`src/rtl/cpu_ctrl_pkg.sv`:
```
// Shared definitions for the hardwired control unit: opcode and ALU encodings,
// FSM state and instruction-class enumerations.
package cpu_ctrl_pkg;

    localparam int OPCODE_W = 5;
    localparam int ALU_W    = 4;

    localparam logic [OPCODE_W-1:0] OP_LD   = 5'b00000;
    localparam logic [OPCODE_W-1:0] OP_LDI  = 5'b00001;
    localparam logic [OPCODE_W-1:0] OP_ST   = 5'b00010;
    localparam logic [OPCODE_W-1:0] OP_ADD  = 5'b00011;
    localparam logic [OPCODE_W-1:0] OP_SUB  = 5'b00100;
    localparam logic [OPCODE_W-1:0] OP_AND  = 5'b01010;
    localparam logic [OPCODE_W-1:0] OP_OR   = 5'b01011;
    localparam logic [OPCODE_W-1:0] OP_ADDI = 5'b01100;
    localparam logic [OPCODE_W-1:0] OP_ANDI = 5'b01101;
    localparam logic [OPCODE_W-1:0] OP_ORI  = 5'b01110;
    localparam logic [OPCODE_W-1:0] OP_NOP  = 5'b11010;
    localparam logic [OPCODE_W-1:0] OP_HALT = 5'b11011;

    localparam logic [ALU_W-1:0] ALU_ADD = 4'd0;
    localparam logic [ALU_W-1:0] ALU_SUB = 4'd1;
    localparam logic [ALU_W-1:0] ALU_AND = 4'd2;
    localparam logic [ALU_W-1:0] ALU_OR  = 4'd3;

    typedef enum logic [3:0] {
        S_RESET,
        S_T0,
        S_T1,
        S_T2,
        S_T3,
        S_T4,
        S_T5,
        S_T6,
        S_T7,
        S_HALT
    } state_t;

    typedef enum logic [2:0] {
        CLS_LD,
        CLS_LDI,
        CLS_ST,
        CLS_RTYPE,
        CLS_IMM,
        CLS_NOP,
        CLS_HALT,
        CLS_ILLEGAL
    } instr_class_t;

    // Classes whose execute sequence finishes in T5 (register writeback there).
    function automatic logic ends_at_t5(input instr_class_t cls);
        return (cls == CLS_LDI) || (cls == CLS_RTYPE) || (cls == CLS_IMM);
    endfunction

endpackage

```
`src/rtl/control_unit_if.sv`:
```
// Control-unit <-> datapath bundle.
//   master: control unit (drives strobes/alu_op/run/illegal, reads ir/mem_ready)
//   slave : datapath/memory side (drives ir/mem_ready, reads strobes)
interface control_unit_if #(
    parameter int ALU_OPW = 4
);
    logic [31:0]        ir;
    logic               mem_ready;

    logic               PCout, Zlowout, MDRout;
    logic               Rout, BAout, Csignout;
    logic               MARin, PCin, MDRin, IRin, Yin, Zlowin, Rin;
    logic               Gra, Grb, Grc;
    logic               IncPC;
    logic               Read, Write, MD_read;
    logic [ALU_OPW-1:0] alu_op;
    logic               run;
    logic               illegal;

    modport master (
        input  ir, mem_ready,
        output PCout, Zlowout, MDRout, Rout, BAout, Csignout,
               MARin, PCin, MDRin, IRin, Yin, Zlowin, Rin,
               Gra, Grb, Grc, IncPC, Read, Write, MD_read,
               alu_op, run, illegal
    );

    modport slave (
        output ir, mem_ready,
        input  PCout, Zlowout, MDRout, Rout, BAout, Csignout,
               MARin, PCin, MDRin, IRin, Yin, Zlowin, Rin,
               Gra, Grb, Grc, IncPC, Read, Write, MD_read,
               alu_op, run, illegal
    );
endinterface

```
`src/rtl/control_unit_ctrl_decode.sv`:
```
// ctrl_decode: combinational opcode -> instruction class and ALU select.
//   opcode : ir[31:27]
//   cls    : instruction class steering the execute steps
//   alu_op : ALU operation used in T4 (ADD for address/undefined forms)
module ctrl_decode
    import cpu_ctrl_pkg::*;
#(
    parameter int OPW     = OPCODE_W,
    parameter int ALU_OPW = ALU_W
) (
    input  logic [OPW-1:0]     opcode,
    output instr_class_t       cls,
    output logic [ALU_OPW-1:0] alu_op
);

    always_comb begin
        cls    = CLS_ILLEGAL;
        alu_op = ALU_ADD;
        case (opcode)
            OP_LD:   cls = CLS_LD;
            OP_LDI:  cls = CLS_LDI;
            OP_ST:   cls = CLS_ST;
            OP_ADD:  cls = CLS_RTYPE;
            OP_SUB:  begin cls = CLS_RTYPE; alu_op = ALU_SUB; end
            OP_AND:  begin cls = CLS_RTYPE; alu_op = ALU_AND; end
            OP_OR:   begin cls = CLS_RTYPE; alu_op = ALU_OR;  end
            OP_ADDI: cls = CLS_IMM;
            OP_ANDI: begin cls = CLS_IMM; alu_op = ALU_AND; end
            OP_ORI:  begin cls = CLS_IMM; alu_op = ALU_OR;  end
            OP_NOP:  cls = CLS_NOP;
            OP_HALT: cls = CLS_HALT;
            default: cls = CLS_ILLEGAL;
        endcase
    end

endmodule

```
`src/rtl/control_unit.sv`:
```
// control_unit: hardwired Moore sequencer for the single-bus datapath.
//   clock  : rising-edge system clock
//   clear  : synchronous active-high reset to RESET
//   bus    : control_unit_if.master -- ir and mem_ready in; bus drivers,
//            load enables, register selects, memory strobes, alu_op,
//            run and illegal out
// Steps: T0-T2 fetch, T3 decode, T4-T7 execute; T1, ld-T6 and st-T7 stall
// until mem_ready. Operand fields of ir are consumed by the datapath's
// select/encode logic; only the opcode is used here.
module control_unit
    import cpu_ctrl_pkg::*;
#(
    parameter int OPW     = OPCODE_W,
    parameter int ALU_OPW = ALU_W
) (
    input  logic          clock,
    input  logic          clear,
    control_unit_if.master bus
);

    state_t               state, next_state;
    instr_class_t         cls;
    logic [ALU_OPW-1:0]   dec_alu;

    ctrl_decode #(
        .OPW     (OPW),
        .ALU_OPW (ALU_OPW)
    ) u_decode (
        .opcode (bus.ir[31 -: OPW]),
        .cls    (cls),
        .alu_op (dec_alu)
    );

    always_ff @(posedge clock) begin
        if (clear) state <= S_RESET;
        else       state <= next_state;
    end

    always_comb begin
        next_state = state;
        case (state)
            S_RESET: next_state = S_T0;
            S_T0:    next_state = S_T1;
            S_T1:    if (bus.mem_ready) next_state = S_T2;
            S_T2:    next_state = S_T3;
            S_T3: begin
                case (cls)
                    CLS_HALT:             next_state = S_HALT;
                    CLS_NOP, CLS_ILLEGAL: next_state = S_T0;
                    default:              next_state = S_T4;
                endcase
            end
            S_T4:    next_state = S_T5;
            S_T5:    next_state = ends_at_t5(cls) ? S_T0 : S_T6;
            // ld reads memory in T6; st only loads MDR from the register there.
            S_T6: begin
                if (cls != CLS_LD || bus.mem_ready) next_state = S_T7;
            end
            // st writes memory in T7; ld only writes back the register there.
            S_T7: begin
                if (cls != CLS_ST || bus.mem_ready) next_state = S_T0;
            end
            S_HALT:  next_state = S_HALT;
            default: next_state = S_RESET;
        endcase
    end

    always_comb begin
        bus.PCout    = 1'b0;
        bus.Zlowout  = 1'b0;
        bus.MDRout   = 1'b0;
        bus.Rout     = 1'b0;
        bus.BAout    = 1'b0;
        bus.Csignout = 1'b0;
        bus.MARin    = 1'b0;
        bus.PCin     = 1'b0;
        bus.MDRin    = 1'b0;
        bus.IRin     = 1'b0;
        bus.Yin      = 1'b0;
        bus.Zlowin   = 1'b0;
        bus.Rin      = 1'b0;
        bus.Gra      = 1'b0;
        bus.Grb      = 1'b0;
        bus.Grc      = 1'b0;
        bus.IncPC    = 1'b0;
        bus.Read     = 1'b0;
        bus.Write    = 1'b0;
        bus.MD_read  = 1'b0;
        bus.alu_op   = '0;
        bus.illegal  = 1'b0;
        bus.run      = (state != S_RESET) && (state != S_HALT);

        case (state)
            S_T0: begin
                bus.PCout  = 1'b1;
                bus.MARin  = 1'b1;
                bus.IncPC  = 1'b1;
                bus.Zlowin = 1'b1;
            end
            S_T1: begin
                bus.Zlowout = 1'b1;
                bus.PCin    = 1'b1;
                bus.Read    = 1'b1;
                bus.MD_read = 1'b1;
                bus.MDRin   = 1'b1;
            end
            S_T2: begin
                bus.MDRout = 1'b1;
                bus.IRin   = 1'b1;
            end
            S_T3: begin
                case (cls)
                    CLS_LD, CLS_LDI, CLS_ST: begin
                        bus.Grb   = 1'b1;
                        bus.BAout = 1'b1;
                        bus.Yin   = 1'b1;
                    end
                    CLS_RTYPE, CLS_IMM: begin
                        bus.Grb  = 1'b1;
                        bus.Rout = 1'b1;
                        bus.Yin  = 1'b1;
                    end
                    CLS_ILLEGAL: bus.illegal = 1'b1;
                    default: ;
                endcase
            end
            S_T4: begin
                bus.Zlowin = 1'b1;
                bus.alu_op = dec_alu;
                if (cls == CLS_RTYPE) begin
                    bus.Grc  = 1'b1;
                    bus.Rout = 1'b1;
                end else begin
                    bus.Csignout = 1'b1;
                end
            end
            S_T5: begin
                bus.Zlowout = 1'b1;
                if (ends_at_t5(cls)) begin
                    bus.Gra = 1'b1;
                    bus.Rin = 1'b1;
                end else begin
                    bus.MARin = 1'b1;
                end
            end
            S_T6: begin
                bus.MDRin = 1'b1;
                if (cls == CLS_LD) begin
                    bus.Read    = 1'b1;
                    bus.MD_read = 1'b1;
                end else begin
                    bus.Gra  = 1'b1;
                    bus.Rout = 1'b1;
                end
            end
            S_T7: begin
                if (cls == CLS_LD) begin
                    bus.MDRout = 1'b1;
                    bus.Gra    = 1'b1;
                    bus.Rin    = 1'b1;
                end else begin
                    bus.Write = 1'b1;
                end
            end
            default: ;
        endcase
    end

endmodule

```
`src/flat_wrapper.sv`:
```
// flat-port wrapper written by rule: the top's interface ports become plain ports
module control_unit_flat import cpu_ctrl_pkg::*;
#(
    parameter int OPW     = OPCODE_W,
    parameter int ALU_OPW = ALU_W
)
  (clock, clear, bus_ir, bus_mem_ready, bus_PCout, bus_Zlowout, bus_MDRout, bus_Rout, bus_BAout, bus_Csignout, bus_MARin, bus_PCin, bus_MDRin, bus_IRin, bus_Yin, bus_Zlowin, bus_Rin, bus_Gra, bus_Grb, bus_Grc, bus_IncPC, bus_Read, bus_Write, bus_MD_read, bus_alu_op, bus_run, bus_illegal);
  control_unit_if #(.ALU_OPW(ALU_OPW)) bus_i ();
  input  logic clock;
  input  logic clear;
  input wire logic [$bits(bus_i.ir)-1:0] bus_ir;
  input wire logic [$bits(bus_i.mem_ready)-1:0] bus_mem_ready;
  output wire logic [$bits(bus_i.PCout)-1:0] bus_PCout;
  output wire logic [$bits(bus_i.Zlowout)-1:0] bus_Zlowout;
  output wire logic [$bits(bus_i.MDRout)-1:0] bus_MDRout;
  output wire logic [$bits(bus_i.Rout)-1:0] bus_Rout;
  output wire logic [$bits(bus_i.BAout)-1:0] bus_BAout;
  output wire logic [$bits(bus_i.Csignout)-1:0] bus_Csignout;
  output wire logic [$bits(bus_i.MARin)-1:0] bus_MARin;
  output wire logic [$bits(bus_i.PCin)-1:0] bus_PCin;
  output wire logic [$bits(bus_i.MDRin)-1:0] bus_MDRin;
  output wire logic [$bits(bus_i.IRin)-1:0] bus_IRin;
  output wire logic [$bits(bus_i.Yin)-1:0] bus_Yin;
  output wire logic [$bits(bus_i.Zlowin)-1:0] bus_Zlowin;
  output wire logic [$bits(bus_i.Rin)-1:0] bus_Rin;
  output wire logic [$bits(bus_i.Gra)-1:0] bus_Gra;
  output wire logic [$bits(bus_i.Grb)-1:0] bus_Grb;
  output wire logic [$bits(bus_i.Grc)-1:0] bus_Grc;
  output wire logic [$bits(bus_i.IncPC)-1:0] bus_IncPC;
  output wire logic [$bits(bus_i.Read)-1:0] bus_Read;
  output wire logic [$bits(bus_i.Write)-1:0] bus_Write;
  output wire logic [$bits(bus_i.MD_read)-1:0] bus_MD_read;
  output wire logic [$bits(bus_i.alu_op)-1:0] bus_alu_op;
  output wire logic [$bits(bus_i.run)-1:0] bus_run;
  output wire logic [$bits(bus_i.illegal)-1:0] bus_illegal;
  assign bus_i.ir = bus_ir;
  assign bus_i.mem_ready = bus_mem_ready;
  assign bus_PCout = bus_i.PCout;
  assign bus_Zlowout = bus_i.Zlowout;
  assign bus_MDRout = bus_i.MDRout;
  assign bus_Rout = bus_i.Rout;
  assign bus_BAout = bus_i.BAout;
  assign bus_Csignout = bus_i.Csignout;
  assign bus_MARin = bus_i.MARin;
  assign bus_PCin = bus_i.PCin;
  assign bus_MDRin = bus_i.MDRin;
  assign bus_IRin = bus_i.IRin;
  assign bus_Yin = bus_i.Yin;
  assign bus_Zlowin = bus_i.Zlowin;
  assign bus_Rin = bus_i.Rin;
  assign bus_Gra = bus_i.Gra;
  assign bus_Grb = bus_i.Grb;
  assign bus_Grc = bus_i.Grc;
  assign bus_IncPC = bus_i.IncPC;
  assign bus_Read = bus_i.Read;
  assign bus_Write = bus_i.Write;
  assign bus_MD_read = bus_i.MD_read;
  assign bus_alu_op = bus_i.alu_op;
  assign bus_run = bus_i.run;
  assign bus_illegal = bus_i.illegal;
  control_unit #(.OPW(OPW), .ALU_OPW(ALU_OPW)) u_core (.clock(clock), .clear(clear), .bus(bus_i));
endmodule
```
`config.mk`:
```
export PLATFORM = asap7
export DESIGN_NAME = control_unit_flat
export DESIGN_NICKNAME = d
export VERILOG_FILES = /design/src/rtl/cpu_ctrl_pkg.sv /design/src/rtl/control_unit_if.sv /design/src/rtl/control_unit_ctrl_decode.sv /design/src/rtl/control_unit.sv /design/src/flat_wrapper.sv
export SDC_FILE = /design/constraint.sdc
export NUM_CORES = 1
export LEC_CHECK = 0
export BUFFER_PORTS_ARGS = -buffer_cell BUFx2_ASAP7_75t_R
export CELL_PAD_IN_SITES_DETAIL_PLACEMENT = 0
export CELL_PAD_IN_SITES_GLOBAL_PLACEMENT = 1
export CORE_MARGIN = 1
export CORE_UTILIZATION = 34
export CORNER = BC
export CTS_BUF_LIST = BUFx16f_ASAP7_75t_R
export CTS_CLUSTER_SIZE = 28
export DETAILED_ROUTE_END_ITERATION = 8
export PLACE_DENSITY = 0.95
export SLEW_MARGIN = 20
export SYNTH_ARGS = -nofsm -noshare
export SYNTH_HDL_FRONTEND = slang
export SYNTH_HIERARCHICAL = 1
export SYNTH_MINIMUM_KEEP_SIZE = 0
export SYNTH_SLANG_ARGS = --single-unit
```
`constraint.sdc`:
```
# times in ps, capacitances in fF
create_clock -name clock -period 630 [get_ports clock]
set_input_delay 63 -clock clock [delete_from_list [all_inputs] [get_ports clock]]
set_output_delay 63 -clock clock [all_outputs]
set_load 3 [all_outputs]
```
# After elaboration in Yosys (flattened, before gate mapping)
# Index checks and enable logic that the tools add are counted.
[totals] register_bits=4 input_bits=35 rom_bits=0 wordCells=92 mem_bits_rw=0 latch_bits=0 out_inout_bits=26 mem_count=0
[op_classes] div_mod_pow=0 muxes=37 order_cmp=0 bitwise_logic=0 eq_ne=32 addsub=0 n_reduce_logical=22 mul=0 shifts=0
[op_table] operator="4-bit case mux with 10 select lines" n=1
[op_table] operator="5-bit by 4-bit equality test with 1-bit output (second input constant)" n=5
[op_table] operator="1-bit 2-to-1 mux" n=22
[op_table] operator="3-bit case mux with 7 select lines" n=1
[op_table] operator="4-bit by 3-bit equality test with 1-bit output (second input constant)" n=4
[op_table] operator="2-bit OR reduction" n=7
[op_table] operator="3-bit equality test (second input constant)" n=4
[op_table] operator="4-bit 2-to-1 mux" n=3
[op_table] operator="5-bit by 2-bit equality test with 1-bit output (second input constant)" n=2
[op_table] operator="5-bit equality test (second input constant)" n=2
[op_table] operator="4-bit by 2-bit equality test with 1-bit output (second input constant)" n=2
[op_table] operator="4-bit equality test (second input constant)" n=2
[op_table] operator="1-bit case mux with 2 select lines" n=4
[op_table] operator="4-bit case mux with 2 select lines" n=1
[op_table] operator="3-bit by 2-bit equality test with 1-bit output (second input constant)" n=2
[op_table] operator="1-bit case mux with 3 select lines" n=2
[op_table] operator="2-bit case mux with 3 select lines" n=1
[op_table] operator="3-bit OR reduction" n=2
[op_table] operator="5-bit by 1-bit equality test with 1-bit output (second input constant)" n=1
[op_table] operator="5-bit by 3-bit equality test with 1-bit output (second input constant)" n=1
[op_table] operator="5-bit zero test" n=1
[op_table] operator="5-bit OR reduction" n=1
[op_table] operator="4-bit by 1-bit equality test with 1-bit output (second input constant)" n=1
[op_table] operator="4-bit zero test" n=1
[op_table] operator="other kinds (14)" n=18

# Logic depth before layout (Yosys ltp)
# Gate-level depths: netlist of run 1.
[logic_depth] word_depth=8 depth_mapped=12 ltp_nobuf=9

# By module
# Netlist of run 1, hierarchy kept.
[modules_own_cells] module="control_unit" area_per_inst_um2=9.987 cells_per_inst=99 seq_area_each_um2=1.166 instances=1
[modules_own_cells] module="ctrl_decode" area_per_inst_um2=2.872 cells_per_inst=29 seq_area_each_um2=0.000 instances=1

# Worst setup path before layout of run 1
# No wires, ideal clock.
[synth_timing] path_type="input to output" startpoint="input port bus_ir[29]" endpoint="output port bus_Read" arrival_ps=248.0 stages=10 n_path_buf=3 path_slack_ps=319.0 required_ps=567.0 path_cell_list="BUFx6f -> INVx3 -> AND4x1 -> OAI21x1 -> AND2x4 -> BUFx6f -> OR3x1 -> OR5x1 -> NAND2x1 -> BUFx2"
[synth_between] elab_chain_len=6
[synth_lines] element="start: declaration" line_no="flat_wrapper.sv:11" text="input wire logic [$bits(bus_i.ir)-1:0] bus_ir;"
[synth_lines] element="5-bit by 4-bit equality test with 1-bit output, or another cell as far along" line_no="control_unit_ctrl_decode.sv:19" text="case (opcode)"
[synth_lines] element="4-bit OR reduction (no line) / 3-bit OR reduction (equally long branches)"
[synth_lines] element="3-bit case mux with 7 select lines *" line_no="control_unit_ctrl_decode.sv:19"
[synth_lines] element="named net u_core.cls[1]" line_no="control_unit.sv:22" text="instr_class_t cls;"
[synth_lines] element="3-bit zero test *" line_no="control_unit.sv:148" text="if (cls == CLS_LD) begin"
[synth_lines] element="1-bit 2-to-1 mux *"
[synth_lines] element="1-bit case mux with 2 select lines *"
[synth_lines] element="end: declaration" line_no="flat_wrapper.sv:30" text="output wire logic [$bits(bus_i.Read)-1:0] bus_Read;"
# Mark *: on every way through the listed nets, which the timed path passes. The rest lies on a longest branch.

# Worst setup path after layout of run 1
[layout_timing] startpoint="input port bus_ir[28]" endpoint="output port bus_Gra"
[layout_between] elab_chain_len=8
[layout_lines] element="5-bit by 4-bit equality test with 1-bit output, or another cell as far along" line_no="control_unit_ctrl_decode.sv:19"
[layout_lines] element="4-bit OR reduction (no line) / 3-bit OR reduction (equally long branches)"
[layout_lines] element="3-bit case mux with 7 select lines *" line_no="control_unit_ctrl_decode.sv:19"
[layout_lines] element="named net u_core.cls[0]" line_no="control_unit.sv:22"
[layout_lines] element="3-bit by 1-bit equality test with 1-bit output / 3-bit by 2-bit equality test with 1-bit output (equally long branches)" line_no="cpu_ctrl_pkg.sv:52" text="return (cls == CLS_LDI) || (cls == CLS_RTYPE) || (cls == CLS_IMM);"
[layout_lines] element="1-bit logical OR (2 in a row)" line_no="cpu_ctrl_pkg.sv:52"
[layout_lines] element="1-bit 2-to-1 mux" line_no="control_unit.sv:139" text="if (ends_at_t5(cls)) begin"
[layout_lines] element="1-bit case mux with 3 select lines *" line_no="control_unit.sv:93" text="case (state)"
[layout_lines] element="end: declaration" line_no="flat_wrapper.sv:26" text="output wire logic [$bits(bus_i.Gra)-1:0] bus_Gra;"
# Marks and branches as above.

==> results of run 1 <==
[per-layer routing]
| layer | global-route usage [%] | wire length [um] |
|---|---|---|
| M7 | 0 | 0 |
| M6 | 0 | 0 |
| M5 | 2.014 | 10 |
| M4 | 3.096 | 32 |
| M3 | 10.70 | 136 |
| M2 | 11.94 | 109 |
[per-stage QoR]
stage               cell area, um^2  instances  power, mW  hold WS, ps  setup slack (ps)
floorplan                     12.90        129    0.05501        57.73             319.0
global placement              14.54        186    0.05804        73.13             298.7
detailed placement            14.54        186    0.05851        73.28             296.9
CTS                           15.50        189     0.1099        45.09             297.1
global route                  15.50        189     0.1130        45.72             289.2
finish                        15.50        189     0.1096        45.41             296.9
[final timing paths]
check                                                   from                           end  slack, ps  cells past startpoint
worst max-delay path                              bus_ir[28]                       bus_Gra        297                     11
worst min-delay path                                   clear  u_core/state[0]$_SDFFE_PP0P_         45                      2
worst max register to register  u_core/state[2]$_SDFFE_PP0P_  u_core/state[1]$_SDFFE_PP0P_        406                      5
worst min register to register  u_core/state[0]$_SDFFE_PP0P_  u_core/state[0]$_SDFFE_PP0P_         84                      3
[power groups by stage]
stage | Clock, mW | Sequential (mW) | Combinational [mW]
2_1_floorplan | 0 | 0.0125 | 0.0425
3_3_place_gp | 0 | 0.0154 | 0.0426
3_5_place_dp | 0 | 0.0154 | 0.0431
4_1_cts | 0.0514 | 0.0154 | 0.0431
5_1_grt | 0.0525 | 0.0156 | 0.0449
6_report | 0.0512 | 0.0155 | 0.0429
[cell families (layout without fill, tap and decap cells)]
group           count (synthesis)  after routing
simple gates                   59             59
buf+inv                        35             51
compound gates                 27             27
flops                           4              4
xor+xnor                        2              2
other cells                     1              2
[cell usage in the layout, fill, tap and decap left out, types with 5 or more instances in the layout]
cell and count:
BUFx2 31, INVx1 15, AND3x1 14, AND2x2 7
OA21x2 7, AND4x1 6, NAND2x1 6, OA211x2 6
OR3x1 5, AOI21x1 5
[final cells by class]
type	instances	area [um^2]
clock buffer	3	0.9623
sequential	4	1.166
multi-input combinational	88	8.952
tie	2	0.08748
fill	204	20.75
tap	44	1.283
inverter	17	0.7873
timing repair buffer	31	2.260
[worst reg2reg max path, stage by stage (launching register included)]
cell	delay [ps]
DFFHQNx1	57
INVx1	39
OR4x2	49
AND3x2	20
OR3x1	25
OA211x2	27
==> results.md, run 1 <==
* Drt via density at 5.952
* Die Area at 66.41 um^2
* CTS tree: done
* GRT overflow at 0
* Detailed-route via count at approximately 1100
* Final hold violation count at 0
* Slew Limit Fails at 0
* Routed WL at 289 um
* Critical path endpoint category: primary output
* CTS Hold Buffers Added at 0
* Main combinational cell family by area after synthesis: simple AND/OR/NAND/NOR gates
* Syn avg cell area at between 0.1 and 0.15 um^2
* Post-synth cell types at 35
* Outcome: finished, final reports clean
* Area delta synth->final at 20.52%
* F_max at approximately 3 GHz
* Clock sinks at 4
* RSZ-0062 raised after global routing: no
* Worst path buffer plus inverter count at 3
* Min Tclk post-route at 333.1 ps
* Max transition margin at 79.80%
* Initial Utilization at a little over a third
* Critical path's top delay family: compound AO/OA/AOI/OAI gates
* Critical Setup Path Class: in -> out
* First-pass GRT wire length at 489 um
* Max reg flops at 4
* WP data required at 567 ps
* Adder-Cell Fraction of Synth Area at 0%
* Cells after synthesis at 128
* H-tree Lvls at 1
* Global placement routability congestion at 0.4885
* Share of layout cells above drive strength 1 at 45.52%
* Cell taking the most area after synthesis: AND3x1
* Pleak at ~11 nW
* Sw Share at 32.64%
* IO Pins at 61
* Top post-synthesis cells by count: INVx1 (15), AND3x1 (14), AND2x2 (7), BUFx2 (7), OA21x2 (7)
* Final core occ at 42.76%
* Final setup vio count at 0
* Core ar. at 36.25 um^2
* # DRC at 0
* Die X-Extent at 8.149 um
* Asr flop ratio synth at 0%
* Worst skew pair latency at between 20 and 30 ps
* Sequential share of the synthesized area at 9.070%
* Largest net degree at the start of global routing at 13
* Post-route ant nets at 0
* PwrDens at 7071 nW/um^2
* Worst Tran Pin Value at 64.65 ps
* XOR/XNOR share of the synthesized area at 2.721%
* Hpwl dp at between 200 and 250 um
* Synth Cell Area at 12.86 um^2
* Total track usage at 5.657%
* Count leader, synth: INVx1
* Setup TNS at 0 ps
* CTS Buf Count at 3
* Power Internal at between 70 and 80 uW
* Worst path cell trace: BUFx2 > INVx1 > AND2x2 > AO22x1 > AOI21x1 > OR2x2 > AND2x2 > NOR2x1 > AO32x1 > AO21x1 > BUFx2
* Tcrit/Tclk final at 52.87%
* Most flops, register: u_core/state
* Clk_skew at 0.9985 ps
* Vias in the first global route at between 1000 and 1500
* First DRT Iteration DRCs at 48
* MaxCap Viol Count at 0
* Compound-Gate Fraction of Synth Area at a little under a quarter
* CP max stage delay at 26 ps
* Synthesized flop and latch total at 4
* Biggest regs: u_core/state (4)
* Worst setup SP type: input pin
* Post-cts repair resize count at 0
* Row cnt at 22
* Critical path's slowest cell: AO32x1
* Most used DFF post-synth: DFFHQNx1
* Post-layout nets at 182
* Worst-path maximum fanout at 9
* Sw Pwr at 35.77 uW
* Peak supply drop at around 1100 uV
* Combinational share of power at 39.1%
* Share of the synthesized area in the top cell type at 9.524%
* Root buf cell: BUFx16f
* Top cells by area, synth: AND3x1 (9.5%), DFFHQNx1 (9.1%), BUFx6f (6.8%), OA21x2 (5.6%), OA211x2 (5.4%)
* Post-DR wirelength/cell at 1.529 um
* Clock Pin Slew Worst Setup and Hold Paths at 5 ps
* IO Port Bufs at 31
* CP Data Arrival Time at around 270 ps
* ANT cells at 0
* Post-synthesis simple-gate area fraction at 43.54%
* Longest Clk Path Bufs at 2
* Clk pwr share at 46.8%
* Chip height at about 8.1 um
* Flop pwr share at 14.1%
* Setup repair bufs after CTS at 0
* Yosys warning count at 34
* Hold/Removal Path Class: in -> reg
* TritonRoute pass-1 iters at 3
Power figures use the tool's default switching activity.
==> inputs of run 2 (changes only) <==
CORE_UTILIZATION = 31   (was 34)
PLACE_DENSITY = 0.92   (was 0.95)
clock period = 350 ps   (was 630 ps; I/O delays follow)
==> results.md, run 2 (same netlist as run 1, synthesis figures left out) <==
* Clk pwr share at 46.7%
* Combinational share of power at 39.2%
* Setup repair bufs after CTS at 0
* CTS Buf Count at 3
* Final worst slack at around 72 ps
* Hold/Removal Path Class: in -> reg
* Worst-path maximum fanout at 9
* GRT overflow at 0
* First-pass GRT wire length at 432 um
* M2 WL at 101 um
* Worst path cell trace: BUFx2 > INVx1 > AND2x2 > AO22x1 > AOI21x1 > OR2x2 > AND2x2 > NOR2x1 > AO32x1 > AO21x1 > BUFx2
* MaxCap Viol Count at 0
* Commonest cells after routing, fill and taps aside: BUFx2 (31), INVx1 (15), AND3x1 (14)
* Global placement routability congestion at 0.5115
* Final instance area at 15.56 um^2
* IO Pins at between 60 and 70
* Final setup vio count at 0
* Post-cts repair resize count at 0
* R2R Setup Slk at 127 ps
* First DRT Iteration DRCs at 20
* Flop pwr share at 14.1%
* Max reg flops at 4
* Critical Setup Path Class: in -> out
* # DRC at 0
* ANT cells at 0
* Clock sinks at 4
* Outcome: finished, final reports clean
* Setup TNS at 0 ps
* Chip height at 8.440 um
* WP data required at 315 ps
* CTS tree: done
* Drt via density at 5.995
* H-tree Lvls at 1
* Clock Pin Slew Worst Setup and Hold Paths at 5 ps
* M4 WL at 30 um
* Core ar. at 39.57 um^2
* Max transition margin at 80.13%
* Critical path endpoint category: primary output
* Total track usage at 4.805%
* Biggest regs: u_core/state (4)
* Commonest non-fill, non-tap cell in the layout: BUFx2
* CP max stage delay at roughly 27 ps
* Clk_skew at 0.8413 ps
* M3 wire length at 126 um
* FF-to-FF path depth at 5
* Worst setup SP type: input pin
* Most flops, register: u_core/state
* TritonRoute pass-1 iters at 2
* Worst skew pair latency at 26 ps
* Final hold violation count at 0
* Sw Share at about a third
* CP Data Arrival Time at 243 ps
* Sw Pwr at between 60 and 70 uW
* PwrDens at 12610 nW/um^2
* Tcrit/Tclk final at roughly 79%
* Power Internal at 132.9 uW
* Min Tclk post-route at 277.6 ps
* RSZ-0062 raised after global routing: no
* Worst Tran Pin Value at 63.57 ps
* Die Area at just over 70 um^2
* Area delta synth->final at 20.97%
* Dpl ws at 70.56 ps
* Detailed-route via count at around 1100
* Vias in the first global route at approximately 1100
* Hold depth at 2
* Post-route ant nets at 0
* Placed inst area at 14.59 um^2
* Largest net degree at the start of global routing at 13
* Root buf cell: BUFx16f
* Routed WL at roughly 270 um
* Row cnt at 23
* Share of layout cells above drive strength 1 at 45.52%
* Slew Limit Fails at 0
* Peak supply drop at 1884 uV
* Longest Clk Path Bufs at 2
* Post-layout nets at between 150 and 200
* Initial Utilization at 32.50%
* Die X-Extent at between 8 and 9 um
* Hpwl dp at roughly 220 um
* Critical path's slowest cell: AO32x1
* F_max at about 3.6 GHz
* Post-DR wirelength/cell at 1.429 um
* Pleak at 10.67 nW
* CTS Hold Buffers Added at 0
* IO Port Bufs at 31
-- run 2: final cells by class --
type | instances | area [um^2]
Fill cell | 213 | 24.01
Multi-Input combinational cell | 88 | 8.952
Timing Repair Buffer | 31 | 2.260
Tap cell | 46 | 1.341
Sequential cell | 4 | 1.166
Clock buffer | 3 | 0.9623
Inverter | 17 | 0.7873
Tie cell | 2 | 0.08748
-- run 2: path summary, 6_finish.rpt --
path	startpoint	to
min	clear	u_core/state[0]$_SDFFE_PP0P_
max	bus_ir[28]	bus_Gra
min reg2reg	u_core/state[0]$_SDFFE_PP0P_	u_core/state[0]$_SDFFE_PP0P_
max reg2reg	u_core/state[2]$_SDFFE_PP0P_	u_core/state[1]$_SDFFE_PP0P_
-- run 2: through the flow --
| stage | hold WS (ps) | instances | util, % | power [mW] |
|---|---|---|---|---|
| after CTS | 17.77 | 191 | 39.31 | 0.1976 |
| after global routing | 18.33 | 191 | 39.31 | 0.2012 |
| after floorplan | 29.73 | 129 | - | 0.09900 |
| after detailed placement | 45.94 | 188 | 36.88 | 0.1051 |
| final | 18.19 | 191 | 39.31 | 0.1962 |
| after global placement | 45.33 | 188 | 36.88 | 0.1049 |
-- run 2: worst max-delay path: cells and delay by family --
family	cells	cell delay [ps]
AND/OR/NAND/NOR	4	71
AO/OA/AOI/OAI	4	89
buffers and inverters	3	46
-- run 2: metal layers --
metal | up-vias | GRT usage, % | share of wire, %
M7 | - | 0 | 0
M6 | 0 | 0 | 0
M5 | 0 | 2.079 | 5.1
M4 | 19 | 2.341 | 11
M3 | 70 | 9.588 | 46
M2 | 584 | 9.516 | 37
M1 | 472 | - | -
-- run 2: power by group through the flow --
stage                     Combinational, mW  Sequential (mW)  Clock [mW]
final                                0.0769           0.0277      0.0916
after global routing                 0.0799           0.0280      0.0933
after CTS                            0.0774           0.0276      0.0926
after detailed placement             0.0773           0.0278           0
after global placement               0.0771           0.0279           0
after floorplan                      0.0765           0.0225           0
==> inputs of run 3 (changes only) <==
clock period = 260 ps   (was 350 ps; I/O delays follow)
==> results.md, run 3 (same netlist as run 1, synthesis figures left out) <==
* Min Tclk post-route at between 200 and 250 ps
* Initial Utilization at 32.50%
* Largest net degree at the start of global routing at 12
* Setup repair bufs after CTS at 0
* # DRC at 0
* Routed WL at 294 um
* Core ar. at 39.57 um^2
* First-pass GRT wire length at 465 um
* Most flops, register: u_core/state
* Detailed-route via count at around 1200
* Post-DR wirelength/cell at 1.485 um
* RSZ-0062 raised after global routing: no
* IO Port Bufs at 31
* Row cnt at 23
* Drt via density at 5.914
* Worst Tran Pin Value at 64.14 ps
* CTS tree: done
* Worst skew pair latency at between 20 and 30 ps
* Post-cts repair resize count at 0
* Hold/Removal Path Class: in -> reg
* Final setup vio count at 0
* Setup TNS at 0 ps
* Pleak at 11.41 nW
* GRT overflow at 0
* Biggest regs: u_core/state (4)
* Die Area at 71.23 um^2
* Clock Pin Slew Worst Setup and Hold Paths at 5 ps
* Vias in the first global route at 1096
* Placed insts at 195
* Final hold violation count at 0
* F_max at 4.016 GHz
* Share of layout cells above drive strength 1 at 48.03%
* MaxCap Viol Count at 0
* Longest Clk Path Bufs at 2
* Total track usage at 5.225%
* Die X-Extent at 8.440 um
* Root buf cell: BUFx16f
* TritonRoute pass-1 iters at 2
* Fillers at 247
* Power, Total at between 200 and 300 uW
* CP Data Arrival Time at 223 ps
* IO Pins at 61
* Tcrit/Tclk final at 95.77%
* Post-route ant nets at 0
* Slew Limit Fails at 0
* Dpl ws at 7.704 ps
* Outcome: finished, final reports clean
* Max transition margin at 79.96%
* CTS Buf Count at 3
* Worst setup SP type: input pin
* First DRT Iteration DRCs at 33
* Critical path endpoint category: primary output
* Critical Setup Path Class: in -> out
* PwrDens at around 17000 nW/um^2
* Commonest cells after routing, fill and taps aside: BUFx2 (31), INVx1 (15), AND3x1 (14)
* Hpwl dp at approximately 230 um
* Clk_skew at between 1 and 1.5 ps
* Global placement routability congestion at 0.4839
* Hold Slack at around 8.4 ps
* Commonest non-fill, non-tap cell in the layout: BUFx2
* Final non-filler cell total at 198
* CTS Hold Buffers Added at 0
* WP data required at 234 ps
* Post-layout nets at 189
* H-tree Lvls at 1
* ANT cells at 0
* Peak supply drop at roughly 2700 uV
* Chip height at 8.440 um
* Area delta synth->final at 25.73%
* Max reg flops at 4
* Clock sinks at 4
* Final worst slack at 11.00 ps
* Worst-path maximum fanout at 7
==> run 3: final timing paths <==
kind / startpoint / endpoint / slack (ps) / cells after the start
hold / removal: clear / u_core/state[0]$_SDFFE_PP0P_ / 8 / 2
hold reg to reg: u_core/state[0]$_SDFFE_PP0P_ / u_core/state[3]$_SDFFE_PP0P_ / 76 / 4
setup reg to reg: u_core/state[3]$_SDFFE_PP0P_ / u_core/state[1]$_SDFFE_PP0P_ / 50 / 5
setup / recovery: bus_ir[28] / bus_Gra / 11 / 11
==> run 3: critical path, stage by stage <==
cell and delay (ps):
BUFx2 15, INVx1 10, AND2x2 17, AO22x1 19
AOI21x1 21, OR2x2 23, AND2x2 19, NOR2x1 9
AO32x1 27, AO21x1 18, BUFx2 17
==> run 3: cell type report <==
cell class	count	area, um^2	area share (%)
repair buffers	38	2.872	17.76
flip-flops and latches	4	1.166	7.214
inverters	17	0.7873	4.869
tie cells	2	0.08748	0.5410
clock buffers	3	0.9623	5.951
multi-input cells	88	8.952	55.37
well taps	46	1.341	8.296
==> run 3: per-stage QoR <==
stage	instance area, um^2	utilization, %
final	16.17	40.86
after global routing	16.17	40.86
after CTS	16.17	40.86
after detailed placement	15.21	38.43
after global placement	15.21	38.43
after floorplan	12.90	-
==> run 3: power by group <==
group          leakage, nW  internal (mW)  total (mW)  switching, mW
sequential           0.643         0.0285      0.0356        0.00706
clock                0.978          0.105       0.124         0.0197
combinational         9.79         0.0489       0.110         0.0607
total                 11.4          0.182       0.269         0.0875
==> run 3: routing by layer <==
layer / track usage [%] / routed length (um) / up-vias
M7: 0 / 0 / -
M6: 0 / 0 / 0
M5: 2.205 / 16 / 0
M4: 2.761 / 36 / 18
M3: 10.33 / 140 / 72
M2: 10.31 / 101 / 597
M1: - / - / 484
